--- src/rtl/tbec_pkg.sv ---
// Shared types and constants for the TBEC memory scrubber.
package tbec_pkg;

  localparam int TBEC_ADDR_W = 8;
  localparam int TBEC_DATA_W = 16;

  typedef enum logic [1:0] {
    TBEC_OK     = 2'b00,
    TBEC_CORR   = 2'b01,
    TBEC_UNCORR = 2'b10,
    TBEC_RSVD   = 2'b11
  } tbec_err_e;

  typedef enum logic [2:0] {
    IDLE = 3'd0,
    RD   = 3'd1,
    CHK  = 3'd2,
    WB   = 3'd3,
    HOLD = 3'd4
  } tbec_state_e;

endpackage

--- src/rtl/tbec_sat_cnt.sv ---
// Event counter that sticks at all-ones instead of wrapping.
module tbec_sat_cnt #(
  parameter int W = 16
) (
  input  logic         clk,
  input  logic         rst_n,
  input  logic         inc,
  output logic [W-1:0] count
);

  logic [W-1:0] count_q, count_d;

  always_comb begin
    count_d = count_q;
    if (inc && (count_q != '1)) begin
      count_d = count_q + 1'b1;
    end
  end

  always_ff @(posedge clk or negedge rst_n) begin
    if (!rst_n) begin
      count_q <= '0;
    end else begin
      count_q <= count_d;
    end
  end

  assign count = count_q;

endmodule

--- src/rtl/tbec_scrubber.sv ---
// Background ECC scrubber sharing one memory port with a host.
// Define TBEC_SCRUB_AUTO_EN to add an idle timer that launches passes on its own.
module tbec_scrubber
  import tbec_pkg::*;
#(
  parameter int ADDR_W         = TBEC_ADDR_W,
  parameter int DATA_W         = TBEC_DATA_W,
  parameter int CNT_W          = 16,
  parameter int SCRUB_INTERVAL = 1024
) (
  input  logic              tbec_clk,
  input  logic              rst_n,
  input  logic              start,
  input  logic              host_req,
  input  logic              host_we,
  input  logic [ADDR_W-1:0] host_addr,
  input  logic [DATA_W-1:0] host_wdata,
  output logic              host_gnt,
  output logic [ADDR_W-1:0] mem_addr,
  output logic              mem_we,
  output logic [DATA_W-1:0] mem_wdata,
  input  logic [DATA_W-1:0] dec_data,
  input  logic [1:0]        dec_err,
  output logic              busy,
  output logic              done,
  output logic [CNT_W-1:0]  corr_cnt,
  output logic [7:0]        uncorr_cnt
);

  tbec_state_e       state_q, state_d;
  logic [ADDR_W-1:0] addr_cnt_q, addr_cnt_d;
  logic [DATA_W-1:0] data_q, data_d;
  logic              done_q, done_d;
  logic              corr_inc, uncorr_inc, word_done, pass_go, timer_fire;

`ifdef TBEC_SCRUB_AUTO_EN
  localparam int TMR_W = $clog2(SCRUB_INTERVAL + 1);
  logic [TMR_W-1:0] timer_q, timer_d;

  assign timer_fire = (state_q == IDLE) && (timer_q == TMR_W'(SCRUB_INTERVAL - 1));

  // Counts only while idle; any pass start (manual or timed) reloads it.
  always_comb begin
    timer_d = timer_q + 1'b1;
    if ((state_q != IDLE) || pass_go) begin
      timer_d = '0;
    end
  end

  always_ff @(posedge tbec_clk or negedge rst_n) begin
    if (!rst_n) begin
      timer_q <= '0;
    end else begin
      timer_q <= timer_d;
    end
  end
`else
  assign timer_fire = 1'b0;
`endif

  assign pass_go = (state_q == IDLE) && (start || timer_fire);

  always_comb begin
    state_d    = state_q;
    addr_cnt_d = addr_cnt_q;
    data_d     = data_q;
    done_d     = 1'b0;
    corr_inc   = 1'b0;
    uncorr_inc = 1'b0;
    word_done  = 1'b0;
    case (state_q)
      IDLE: begin
        if (pass_go) begin
          state_d    = RD;
          addr_cnt_d = '0;
        end
      end
      RD:   state_d = CHK;
      CHK: begin
        data_d = dec_data;
        case (tbec_err_e'(dec_err))
          TBEC_OK:   word_done = 1'b1;
          TBEC_CORR: state_d = WB;
          default: begin
            uncorr_inc = 1'b1;
            word_done  = 1'b1;
          end
        endcase
      end
      WB: begin
        corr_inc  = 1'b1;
        word_done = 1'b1;
      end
      HOLD: begin
        if (!host_req) begin
          state_d = RD;
        end
      end
      default: state_d = IDLE;
    endcase
    // The pass stops after the top address rather than wrapping back to 0.
    if (word_done) begin
      if (addr_cnt_q == '1) begin
        done_d  = 1'b1;
        state_d = IDLE;
      end else begin
        addr_cnt_d = addr_cnt_q + 1'b1;
        state_d    = host_req ? HOLD : RD;
      end
    end
  end

  always_ff @(posedge tbec_clk or negedge rst_n) begin
    if (!rst_n) begin
      state_q    <= IDLE;
      addr_cnt_q <= '0;
      data_q     <= '0;
      done_q     <= 1'b0;
    end else begin
      state_q    <= state_d;
      addr_cnt_q <= addr_cnt_d;
      data_q     <= data_d;
      done_q     <= done_d;
    end
  end

  // Host gating on rst_n keeps the port write-free while reset is held.
  always_comb begin
    host_gnt  = host_req && ((state_q == IDLE) || (state_q == HOLD));
    mem_addr  = addr_cnt_q;
    mem_we    = 1'b0;
    mem_wdata = data_q;
    if (host_gnt) begin
      mem_addr  = host_addr;
      mem_we    = host_we && rst_n;
      mem_wdata = host_wdata;
    end else if (state_q == WB) begin
      mem_we = 1'b1;
    end
  end

  assign busy = (state_q != IDLE);
  assign done = done_q;

  tbec_sat_cnt #(.W(CNT_W)) u_corr_cnt (
    .clk   (tbec_clk),
    .rst_n (rst_n),
    .inc   (corr_inc),
    .count (corr_cnt)
  );

  tbec_sat_cnt #(.W(8)) u_uncorr_cnt (
    .clk   (tbec_clk),
    .rst_n (rst_n),
    .inc   (uncorr_inc),
    .count (uncorr_cnt)
  );

endmodule

--- config.mk ---
export PLATFORM = asap7
export DESIGN_NAME = tbec_scrubber
export DESIGN_NICKNAME = d
export VERILOG_FILES = /design/src/rtl/tbec_pkg.sv /design/src/rtl/tbec_sat_cnt.sv /design/src/rtl/tbec_scrubber.sv
export SDC_FILE = /design/constraint.sdc
export NUM_CORES = 1
export LEC_CHECK = 0
export ABC_AREA = 1
export BUFFER_PORTS_ARGS = -buffer_cell BUFx2_ASAP7_75t_R
export CAP_MARGIN = 10
export CORE_UTILIZATION = 38
export CORNER = TC
export DETAILED_ROUTE_END_ITERATION = 8
export GPL_TIMING_DRIVEN = 1
export MAX_ROUTING_LAYER = M5
export SLEW_MARGIN = 10
export SYNTH_ARGS = -nofsm -noshare
export SYNTH_HDL_FRONTEND = slang
export SYNTH_SLANG_ARGS = --single-unit
export TNS_END_PERCENT = 5
--- constraint.sdc ---
# times in ps, capacitances in fF
create_clock -name tbec_clk -period 410 [get_ports tbec_clk]
set_clock_uncertainty 10 [all_clocks]
set_input_delay 41 -clock tbec_clk [delete_from_list [all_inputs] [get_ports tbec_clk]]
set_output_delay 41 -clock tbec_clk [all_outputs]
set_load 1 [all_outputs]
After elaboration in Yosys (flattened, before gate mapping)
Index checks and enable logic that the tools add are counted.
{ "classes": {"add_sub_neg": 3, "multipliers": 0, "div": 0, "n_lt_le_gt_ge": 0, "n_eq_ne": 12, "shift": 0, "muxes": 21, "n_bitwise": 0, "reduce_logical": 11} }
{ "op_table": {"columns": ["op", "count"], "rows": [
  ["2-to-1 mux 8 bit", 5],
  ["2-to-1 mux 3 bit", 6],
  ["adder 16 x 1 -> 16 bit (second input constant)", 1],
  ["adder 8 x 1 -> 8 bit (second input constant)", 2],
  ["2-to-1 mux 16 bit", 1],
  ["!= test 16 bit (second input constant)", 1],
  ["one-hot mux 3 bit (5 select lines)", 1],
  ["!= test 3 bit (second input constant)", 3],
  ["equality test 8 bit (second input constant)", 1],
  ["!= test 8 bit (second input constant)", 1],
  ["2-to-1 mux 1 bit", 7],
  ["equality test 3 x 2 -> 1 bit (second input constant)", 2],
  ["logical AND 1 bit", 5],
  ["AND reduction 4 bit", 1],
  ["equality test 3 x 1 -> 1 bit (second input constant)", 1],
  ["equality test 3 bit (second input constant)", 1],
  ["logical NOT 3 bit", 1],
  ["nonzero test 3 bit", 1],
  ["equality test 2 x 1 -> 1 bit (second input constant)", 1],
  ["logical NOT 2 bit", 1],
  ["!= test 2 bit (second input constant)", 1],
  ["one-hot mux 1 bit (2 select lines)", 1],
  ["OR reduction 2 bit", 1],
  ["logical OR 1 bit", 1]
]} }
{ "word_totals": {"ff_bits": 52, "latch_bits": 0, "ram_bits": 0, "rom_bits": 0, "input_bits": 47, "out_inout_bits": 52, "elab_cells": 53, "mem_count": 0} }

Logic depth before layout (Yosys ltp)
Gate-level depths: netlist of the first run.
{ "depth": {"ltp_word": 6, "ltp_mapped": 9, "depth_no_buf": 8} }

Cells and area by module
From an unflattened synthesis of the first run, not the netlist that was laid out.
{ "hier_totals": {"cells_unflattened": 378, "area_unflattened_um2": 51.526} }
{ "by_module_without_submodules": {"columns": ["module", "n_inst", "cells_each", "area_per_inst_um2", "seq_area_each_um2"], "rows": [
  ["tbec_scrubber", 1, 200, 27.250, 10.614],
  ["tbec_sat_cnt at u_corr_cnt", 1, 124, 16.709, 6.065],
  ["tbec_sat_cnt at u_uncorr_cnt", 1, 54, 7.567, 3.033]
]} }

Worst setup path after synthesis of the first run
OpenSTA, ideal clock, no wires.
{ "synth_path": {"kind": "register -> register", "startpoint": "reg u_corr_cnt.count_q[1] (netlist: u_corr_cnt.count[1])", "endpoint": "reg u_corr_cnt.count_q[1] (netlist: u_corr_cnt.count[1])", "setup_ps": 25.8, "arrival_time_ps": 247.8, "t_required_ps": 374.2, "setup_slack_ps": 126.4, "path_stages_with_launch": 8, "cell_sequence": "DFFASRHQNx1 -> NOR2x2 -> NAND3x2 -> NOR2x2 -> AOI21x1 -> BUFx6f -> NAND2x1 -> AOI21x1"} }
{ "synth_between": {"elab_chain_len": 2, "elab_cells_between_ends": 3, "classes_between": "add/sub (1); eq/ne (1); reduce/logical (1)"} }
{ "synth_lines": {"columns": ["item", "line", "text"], "rows": [
  ["start, declared", "tbec_sat_cnt.sv:11", "logic [W-1:0] count_q, count_d;"],
  ["start signal, assigned", "tbec_sat_cnt.sv:24", "count_q <= count_d;"],
  ["branches (longest 2 deep; another with adder 16 x 1 -> 16 bit)", null, null]
]} }
Parallel ways; which one is timed is not known.
A chain may end at the register's enable or synchronous reset.

Worst setup path after layout of the first run
{ "layout_path": {"startpoint": "reg state_q[1]", "endpoint": "out mem_wdata[0]"} }
{ "layout_between": {"elab_chain_len": 4, "elab_cells_between_ends": 5, "classes_between": "eq/ne (1); mux (1); reduce/logical (3)"} }
{ "layout_lines": {"columns": ["item", "line", "text"], "rows": [
  ["start, declared", "tbec_scrubber.sv:30", "tbec_state_e state_q, state_d;"],
  ["start signal, assigned", "tbec_scrubber.sv:120", "state_q <= state_d;"],
  ["equality test 3 bit or logical NOT 3 bit (tied branches)", "tbec_scrubber.sv:129", "host_gnt = host_req && ((state_q == IDLE) || (state_q == HOLD));"],
  ["logical OR 1 bit (*)", "tbec_scrubber.sv:129", null],
  ["logical AND 1 bit (*)", "tbec_scrubber.sv:129", null],
  ["2-to-1 mux 16 bit (*)", "tbec_scrubber.sv:133", "if (host_gnt) begin"],
  ["end, declared", "tbec_scrubber.sv:21", "output logic [DATA_W-1:0] mem_wdata,"]
]} }
Every way passes the cells marked *; elsewhere a longest branch is shown, timed or not.

==> results.cfg, run 1 <==
[outcome]
status = finished, final reports clean

[finish]
finalInstanceArea_um2 = 60.5
final_cells = 606
n_fill_cell = 660
area_growth_pct = 29.1
layout-drive-gt1-share_pct = 30.2
nets = 572
antennaDiodeCount = 0

[synth]
syn_area_um2 = 46.9
syn_area_per_cell_um2 = 0.131
ys_async_sr_fraction_pct = 100
ys_ff_latch = 52
yosysWarnings = 1
synth_flop_cell = DFFASRHQNx1
ys_seq_area_share_pct = 42.1
netlist_instances = 358
ys_types = 27

[setup_path]
cp_common_cell = NOR2x1
cp-start-kind = flop
setup.worst_path.end_class = primary output
crit_fanout = 46
worstSetupPathType = flop to primary output
worst_path_largest_cell_delay_ps = 83
cp_data_required_time_ps = 359
cpMaxStageDelayCell = DFFASRHQNx1
path_cells = NAND2x1 > NOR2x1 > BUFx6f > NOR2x1 > AO21x1 > BUFx2
critical_path_arrival_ps = 342

[clocking]
clockBufferDepth = 2
cts_buffers = 5
clockRootBuffer = BUFx4
cts.sinks = 52
htreeDepth = 2
clk_latency_ps = 59
cts_setup_buffers = 0
tritoncts = built
clkSlewWorstSetupHoldPaths_ps = 29

[global_routing]
grt_remaining_overflow = 0
grt_max_degree = 53
first_global_vias = 3337
gr-usage-all-layers_pct = 8.61
grt_pass1_wl_um = 1470

[die]
dieArea_um2 = 172
core_um2 = 120
start_util_pct = 39.2
rows = 40
die_w_um = 13.1
die_y_um = 13.1
pin_count = 99

[detailed_routing]
drc = 0
ant_nets = 0
dr_wl_m4_um = 88
via_per_inst = 5.69
wl_m2_um = 371
wl_m3_um = 409
post_drt_wl_per_cell_um = 1.51
drt_iter0_markers = 63
wl_um = 918
dr.pass1.iters = 4
num_vias = 3448

[min_path]
holdCritPathClass = input port to flop

[sta]
period_needed_ps = 393
setup_tns_ps = 0
max_freq_ghz = 2.54
setup_slack_ps = 17.0
finalHoldViolCount = 0
setup_viol = 0
period_share_pct = 95.8
max_slew_margin_pct = 49.6
slew_viol_final = 0
rsz0062_at_grt = no
worst-slew-pin-transition_ps = 161

[run]
maxCapViolCount = 0

[power]
p_leak_nw = 42.3
power_density_mw_per_mm2 = 11800
peakVddDrop_uv = 5410
power_mw = 0.715

[placement]
gp_congestion = 0.567
dp_hpwl_um = 699
post_dp_cell_area_um2 = 58.2
placed_cells = 581
dp_slack_ps = 88.7
io_buffers = 98
==> cell usage in the layout (no fill, tap or decap), types with 3 or more instances in the layout <==
cell type      n
OAI21x1       13
AOI21x1       13
BUFx4          5
BUFx2        115
DFFASRHQNx1   52
INVx1         41
TIEHIx1       52
NOR2x2         3
OR3x1          5
AND2x2         9
BUFx3          3
XOR2x2        12
NOR2x1        87
AO21x1        48
NAND2x1       46
==> stage by stage <==
step	utilization [%]	hold slack, ps
finish	50.6	4.34
global route	50.6	1.28
CTS	50.6	2.97
detailed placement	48.7	50.9
global placement	48.7	50.6
floorplan	-	9.84
==> worst max-delay path: cells and delay by family, from the launching register on <==
family	cells	cell delay (ps)
DFF	1	83
buffers and inverters	2	62
AOI/OAI and AO/OA	1	19
and+or+nand+nor	3	99
==> area by class of cell <==
type	instances	area, µm²	share of cell area (%)
clock buffer	8	1.09	1.81
sequential	52	19.7	32.6
tie	52	2.27	3.76
multi-input combinational	250	24.2	40.1
inverter	45	2.07	3.42
tap	80	2.33	3.85
timing repair buffer	119	8.79	14.5
==> logic make-up after synthesis <==
family,share of synthesized area [%]
XOR/XNOR,4.11
buffers and inverters,6.13
AO/OA/AOI/OAI,17.0
flip-flops,42.1
AND/OR/NAND/NOR,30.7
other,0.0933
==> flip-flops by register name, indices dropped and copies added, names as in the netlist <==
register and cells:
addr_cnt_q 8, data_q 16, done 1, state_q 3, u_corr_cnt.count 16, u_uncorr_cnt.count 8
==> path summary, 6_finish.rpt <==
check	from	end	slack, ps	depth (start not counted)
min in group asynchronous	rst_n	u_uncorr_cnt.count[4]$_DFFE_PN0P_	14	2
max	state_q[1]$_DFFE_PN0P_	mem_wdata[0]	17	6
max reg2reg	u_corr_cnt.count[1]$_DFFE_PN0P_	u_corr_cnt.count[9]$_DFFE_PN0P_	94	7
max in group asynchronous	rst_n	data_q[14]$_DFFE_PN0P_	339	2
min reg2reg	u_corr_cnt.count[15]$_DFFE_PN0P_	u_corr_cnt.count[15]$_DFFE_PN0P_	50	1
min	dec_data[8]	data_q[8]$_DFFE_PN0P_	4	3
==> power breakdown <==
group | switching [mW] | leakage [nW] | internal (mW)
sequential | 0.0500 | 8.22 | 0.185
combinational | 0.202 | 32.6 | 0.180
clock | 0.0475 | 1.45 | 0.0507
==> metal layers <==
| metal | GRT usage, % | vias to the layer above | share of wire [%] |
|---|---|---|---|
| M1 | - | 1399 | - |
| M2 | 15.0 | 1837 | 40 |
| M3 | 12.6 | 163 | 45 |
| M4 | 2.61 | 49 | 9.6 |
| M5 | 2.32 | 0 | 5.2 |
| M6 | - | 0 | 0 |
| M7 | - | - | 0 |
==> cell usage after synthesis (2+ instances only) <==
library cell / n / share of area, %
AND2x2: 9 / 1.7
AND3x1: 2 / 0.37
AND4x1: 2 / 0.44
AO21x1: 48 / 9.0
AO32x1: 2 / 0.50
AOI21x1: 13 / 3.2
BUFx2: 9 / 1.4
DFFASRHQNx1: 52 / 42
INVx1: 41 / 3.8
INVx2: 2 / 0.25
NAND2x1: 46 / 8.6
NOR2x1: 87 / 16
NOR2x2: 3 / 0.93
OA21x2: 2 / 0.44
OAI21x1: 13 / 3.2
OR3x1: 5 / 0.93
XOR2x2: 12 / 4.1
==> repair_timing <==
action	4_1_cts	5_1_grt
endpoints found under the setup margin	0	0
endpoints found under the hold margin	17	0
hold buffers	17	0
resized for setup	0	0
(Power assumes the default switching activity.)
==> run 2, diff against run 1 <==
--- a/config.mk
+++ b/config.mk
@@ -13,6 +13,7 @@
 export DETAILED_ROUTE_END_ITERATION = 8
 export GPL_TIMING_DRIVEN = 1
 export MAX_ROUTING_LAYER = M5
+export REMOVE_ABC_BUFFERS = 1
 export SLEW_MARGIN = 10
 export SYNTH_ARGS = -nofsm -noshare
 export SYNTH_HDL_FRONTEND = slang
==> results.cfg, run 2 (same netlist as run 1, synthesis figures left out) <==
[detailed_routing]
dr.pass1.iters = 4
drc = 0
num_vias = 3473
ant_nets = 0
wl_um = 899
drt_iter0_markers = 42
post_drt_wl_per_cell_um = 1.48
via_per_inst = 5.70

[setup_path]
cp-start-kind = flop
setup.worst_path.end_class = primary output
setup.worst_path.start = state_q[1]$_DFFE_PN0P_
critical_path_arrival_ps = 329
crit_fanout = 38
worstSetupPathType = flop to primary output
cp_data_required_time_ps = 359
reg2reg_from = u_corr_cnt.count[1]$_DFFE_PN0P_

[finish]
antennaDiodeCount = 0
nets = 575
final_core_util_pct = 50.6
layout-drive-gt1-share_pct = 30.6
n_fill_cell = 674
layout_common_cells = BUFx2, NOR2x1, DFFASRHQNx1, TIEHIx1, AO21x1
area_growth_pct = 29.1
layout_commonest_cell = BUFx2

[die]
core_um2 = 120
pin_count = 99
rows = 40
die_y_um = 13.1
start_util_pct = 39.2
dieArea_um2 = 172
die_w_um = 13.1

[run]
maxCapViolCount = 0

[placement]
gp_congestion = 0.558
dp_slack_ps = 89.2
dp_hpwl_um = 688
io_buffers = 98

[sta]
period_needed_ps = 380
setup_tns_ps = 0
slew_viol_final = 0
period_share_pct = 92.8
setup_slack_ps = 29.6
max_slew_margin_pct = 51.6
max_freq_ghz = 2.63
setup_viol = 0
finalHoldViolCount = 0
rsz0062_at_grt = no
worst-slew-pin-transition_ps = 155

[global_routing]
grtUsagem3_pct = 12.4
gr-usage-all-layers_pct = 8.47
grt_max_degree = 53
first_global_vias = 3336
use_m2_pct = 15.1
grt_pass1_wl_um = 1450
grt_remaining_overflow = 0
grt.busiest_layer = M2
grtUsagem4_pct = 2.51

[clocking]
htreeDepth = 2
hold_buffers = 17
cts_buffers = 5
cts.sinks = 52
cts_setup_buffers = 0
clk_latency_ps = 60
cts_resized = 0
clockRootBuffer = BUFx4
clkSlewWorstSetupHoldPaths_ps = 29
clockBufferDepth = 2
tritoncts = built

[min_path]
holdCritPathClass = input port to flop
hp-start = dec_data[7]

[power]
peakVddDrop_uv = 5690
power_density_mw_per_mm2 = 11600
power_mw = 0.704
p_leak_nw = 42.1

[outcome]
status = finished, final reports clean
[run 2: cell count changes in the layout (fill, tap and decap cells not counted), sizes merged]
cell  previous run  this run
BUF            127       129
INV             45        46
[run 2: worst max-delay path, cell delays in order (launching register included)]
cell	delay, ps
DFFASRHQNx1	81
NAND2x1	26
NOR2x1	18
BUFx3	57
NOR2x1	25
AO21x1	26
BUFx2	20
[run 2: through the flow]
stage	cells	hold slack, ps	area, µm²
6_report	609	5.20	60.5
5_1_grt	609	0.849	60.5
4_1_cts	607	2.35	60.4
3_5_place_dp	582	51.0	58.2
3_3_place_gp	582	51.1	58.2
2_1_floorplan	399	9.84	48.3
[run 2: per-layer routing]
metal / up-vias / routed length [µm]
M7: - / 0
M6: 0 / 0
M5: 0 / 44
M4: 45 / 92
M3: 188 / 403
M2: 1835 / 358
M1: 1405 / -
[run 2: power breakdown]
group / total [mW] / switching, mW / internal (mW)
sequential: 0.235 / 0.0502 / 0.185
combinational: 0.381 / 0.200 / 0.180
clock: 0.0879 / 0.0484 / 0.0395
total: 0.704 / 0.299 / 0.405
[run 2: path summary, 6_finish.rpt]
path	endpoint	slack, ps	depth (start not counted)
setup / recovery	mem_wdata[4]	30	6
hold / removal	data_q[7]$_DFFE_PN0P_	5	3
setup reg to reg	u_corr_cnt.count[8]$_DFFE_PN0P_	93	7
hold reg to reg	u_corr_cnt.count[15]$_DFFE_PN0P_	49	1
max in group asynchronous	u_uncorr_cnt.count[1]$_DFFE_PN0P_	342	2
min in group asynchronous	addr_cnt_q[6]$_DFF_PN0_	15	2
[run 2: final cells by class]
type	instances	area, µm²	area share (%)
Clock buffer	7	0.860	1.42
Clock inverter	1	0.0729	0.120
Tie cell	52	2.27	3.76
Timing Repair Buffer	122	8.97	14.8
Inverter	45	2.07	3.42
Multi-Input combinational cell	250	24.2	40.1
Tap cell	80	2.33	3.85
Sequential cell	52	19.7	32.6
==> run 3, diff against run 2 <==
--- a/config.mk
+++ b/config.mk
@@ -14,6 +14,7 @@
 export GPL_TIMING_DRIVEN = 1
 export MAX_ROUTING_LAYER = M5
 export REMOVE_ABC_BUFFERS = 1
+export SETUP_SLACK_MARGIN = 40.0
 export SLEW_MARGIN = 10
 export SYNTH_ARGS = -nofsm -noshare
 export SYNTH_HDL_FRONTEND = slang
==> results.cfg, run 3 (same netlist as run 1, synthesis figures left out) <==
[finish]
area_growth_pct = 29.6
layout_commonest_cell = BUFx2
multi_input_area_um2 = 24.2
layout_common_cells = BUFx2, NOR2x1, DFFASRHQNx1, TIEHIx1, AO21x1
n_fill_cell = 675
final_core_util_pct = 50.8
layout-drive-gt1-share_pct = 30.9
antennaDiodeCount = 0
register_area_um2 = 19.7
nets = 577

[clocking]
clockRootBuffer = BUFx4
htreeDepth = 2
cts_buffers = 5
clockBufferDepth = 2
clk_latency_ps = 59
tritoncts = built
cts.sinks = 52
clkSlewWorstSetupHoldPaths_ps = 29

[setup_path]
setup.worst_path.end_class = primary output
worstSetupPathType = flop to primary output
worst_path_largest_cell_delay_ps = 70
cpMaxStageDelayCell = DFFASRHQNx1
reg2regPathDepth = 7
critical_path_arrival_ps = 299
cp_common_cell = NOR2x1
path_cells = NAND2x1 > NOR2x1 > BUFx5 > NOR2x1 > AO21x1 > BUFx2
setup.worst_path.start = state_q[0]$_DFFE_PN0P_
r2r_setup_slack_ps = 93
reg2reg_from = u_corr_cnt.count[1]$_DFFE_PN0P_
cp-start-kind = flop
r2r-end = u_corr_cnt.count[8]$_DFFE_PN0P_
crit_fanout = 38
cp_data_required_time_ps = 359

[placement]
io_buffers = 98
gp_congestion = 0.558
dp_hpwl_um = 688

[sta]
period_needed_ps = 350
max_freq_ghz = 2.86
setup_tns_ps = 0
rsz0062_at_grt = no
max_slew_margin_pct = 51.7
setup_viol = 0
period_share_pct = 85.4
worst-slew-pin-transition_ps = 155
slew_viol_final = 0
finalHoldViolCount = 0

[detailed_routing]
wl_m2_um = 360
num_vias = 3463
dr_wl_m4_um = 92
post_drt_wl_per_cell_um = 1.47
drc = 0
dr.pass1.iters = 4
drt_iter0_markers = 45
via_per_inst = 5.67
highest_layer = M5
wl_um = 901
wl_m3_um = 404
ant_nets = 0

[power]
p_leak_nw = 42.4
power_density_mw_per_mm2 = 11700
peakVddDrop_uv = 5680

[global_routing]
grt_remaining_overflow = 0
first_global_vias = 3345
gr-usage-all-layers_pct = 8.49
grt_max_degree = 53
grt_pass1_wl_um = 1460

[run]
maxCapViolCount = 0

[min_path]
hp-start = dec_data[7]
holdPathEnd = data_q[7]$_DFFE_PN0P_
hold_depth = 3
holdCritPathClass = input port to flop

[die]
dieArea_um2 = 172
pin_count = 99
die_y_um = 13.1
die_w_um = 13.1
start_util_pct = 39.2
core_um2 = 120
rows = 40

[outcome]
status = finished, final reports clean
[run 3: cell count changes in the layout (fill, tap and decap cells not counted), sizes merged]
cell and delta:
BUF +2
[run 3: final cells by class]
cell class | count | area share [%]
multi-input cells | 250 | 39.9
flip-flops and latches | 52 | 32.5
repair buffers | 124 | 15.1
well taps | 80 | 3.84
tie cells | 52 | 3.74
inverters | 45 | 3.41
clock buffers | 7 | 1.42
clock inverters | 1 | 0.120
[run 3: per-layer routing]
metal,vias up,global-route usage (%)
M5,0,2.03
M4,45,2.51
M1,1409,-
M3,188,12.4
M6,0,-
M2,1821,15.1
M7,-,-
[run 3: stage by stage]
stage	area [µm²]	setup slack, ps	hold slack, ps	total power, mW	cells
2_1_floorplan	48.3	26.7	9.84	0.520	399
3_3_place_gp	58.2	95.0	51.1	0.618	582
3_5_place_dp	58.2	89.2	51.0	0.621	582
4_1_cts	60.5	42.8	2.35	0.713	608
5_1_grt	60.7	44.5	0.849	0.745	611
6_report	60.7	59.8	5.33	0.709	611
[run 3: how the worst max path moves through the flow]
stage | endpoint | slack (ps) | depth (start not counted)
floorplan | mem_addr[0] | 27 | 4
global placement | u_corr_cnt.count[8]$_DFFE_PN0P_ | 95 | 7
detailed placement | u_corr_cnt.count[8]$_DFFE_PN0P_ | 89 | 7
CTS | mem_wdata[1] | 43 | 6
global route | mem_wdata[4] | 44 | 6
finish | mem_wdata[4] | 60 | 6
[run 3: worst max-delay path: cells and delay by family, from the launching register on]
kind | cells | cell delay, ps
buf+inv | 2 | 65
flops | 1 | 70
simple gates | 3 | 64
compound gates | 1 | 25
[run 3: where the power goes]
part / total [mW] / switching, mW / leakage (nW) / internal [mW]
clock: 0.0876 / 0.0481 / 1.15 / 0.0395
combinational: 0.388 / 0.204 / 33.1 / 0.184
sequential: 0.233 / 0.0479 / 8.22 / 0.185
total: 0.709 / 0.300 / 42.4 / 0.409
[run 3: timing repair]
item                                    4_1_cts  5_1_grt
endpoints found under the setup margin       19       19
pin swaps                                     0        0
hold buffers                                 17        2
endpoints found under the hold margin        17        2
setup buffers                                 1        1
resized for setup                             1        2
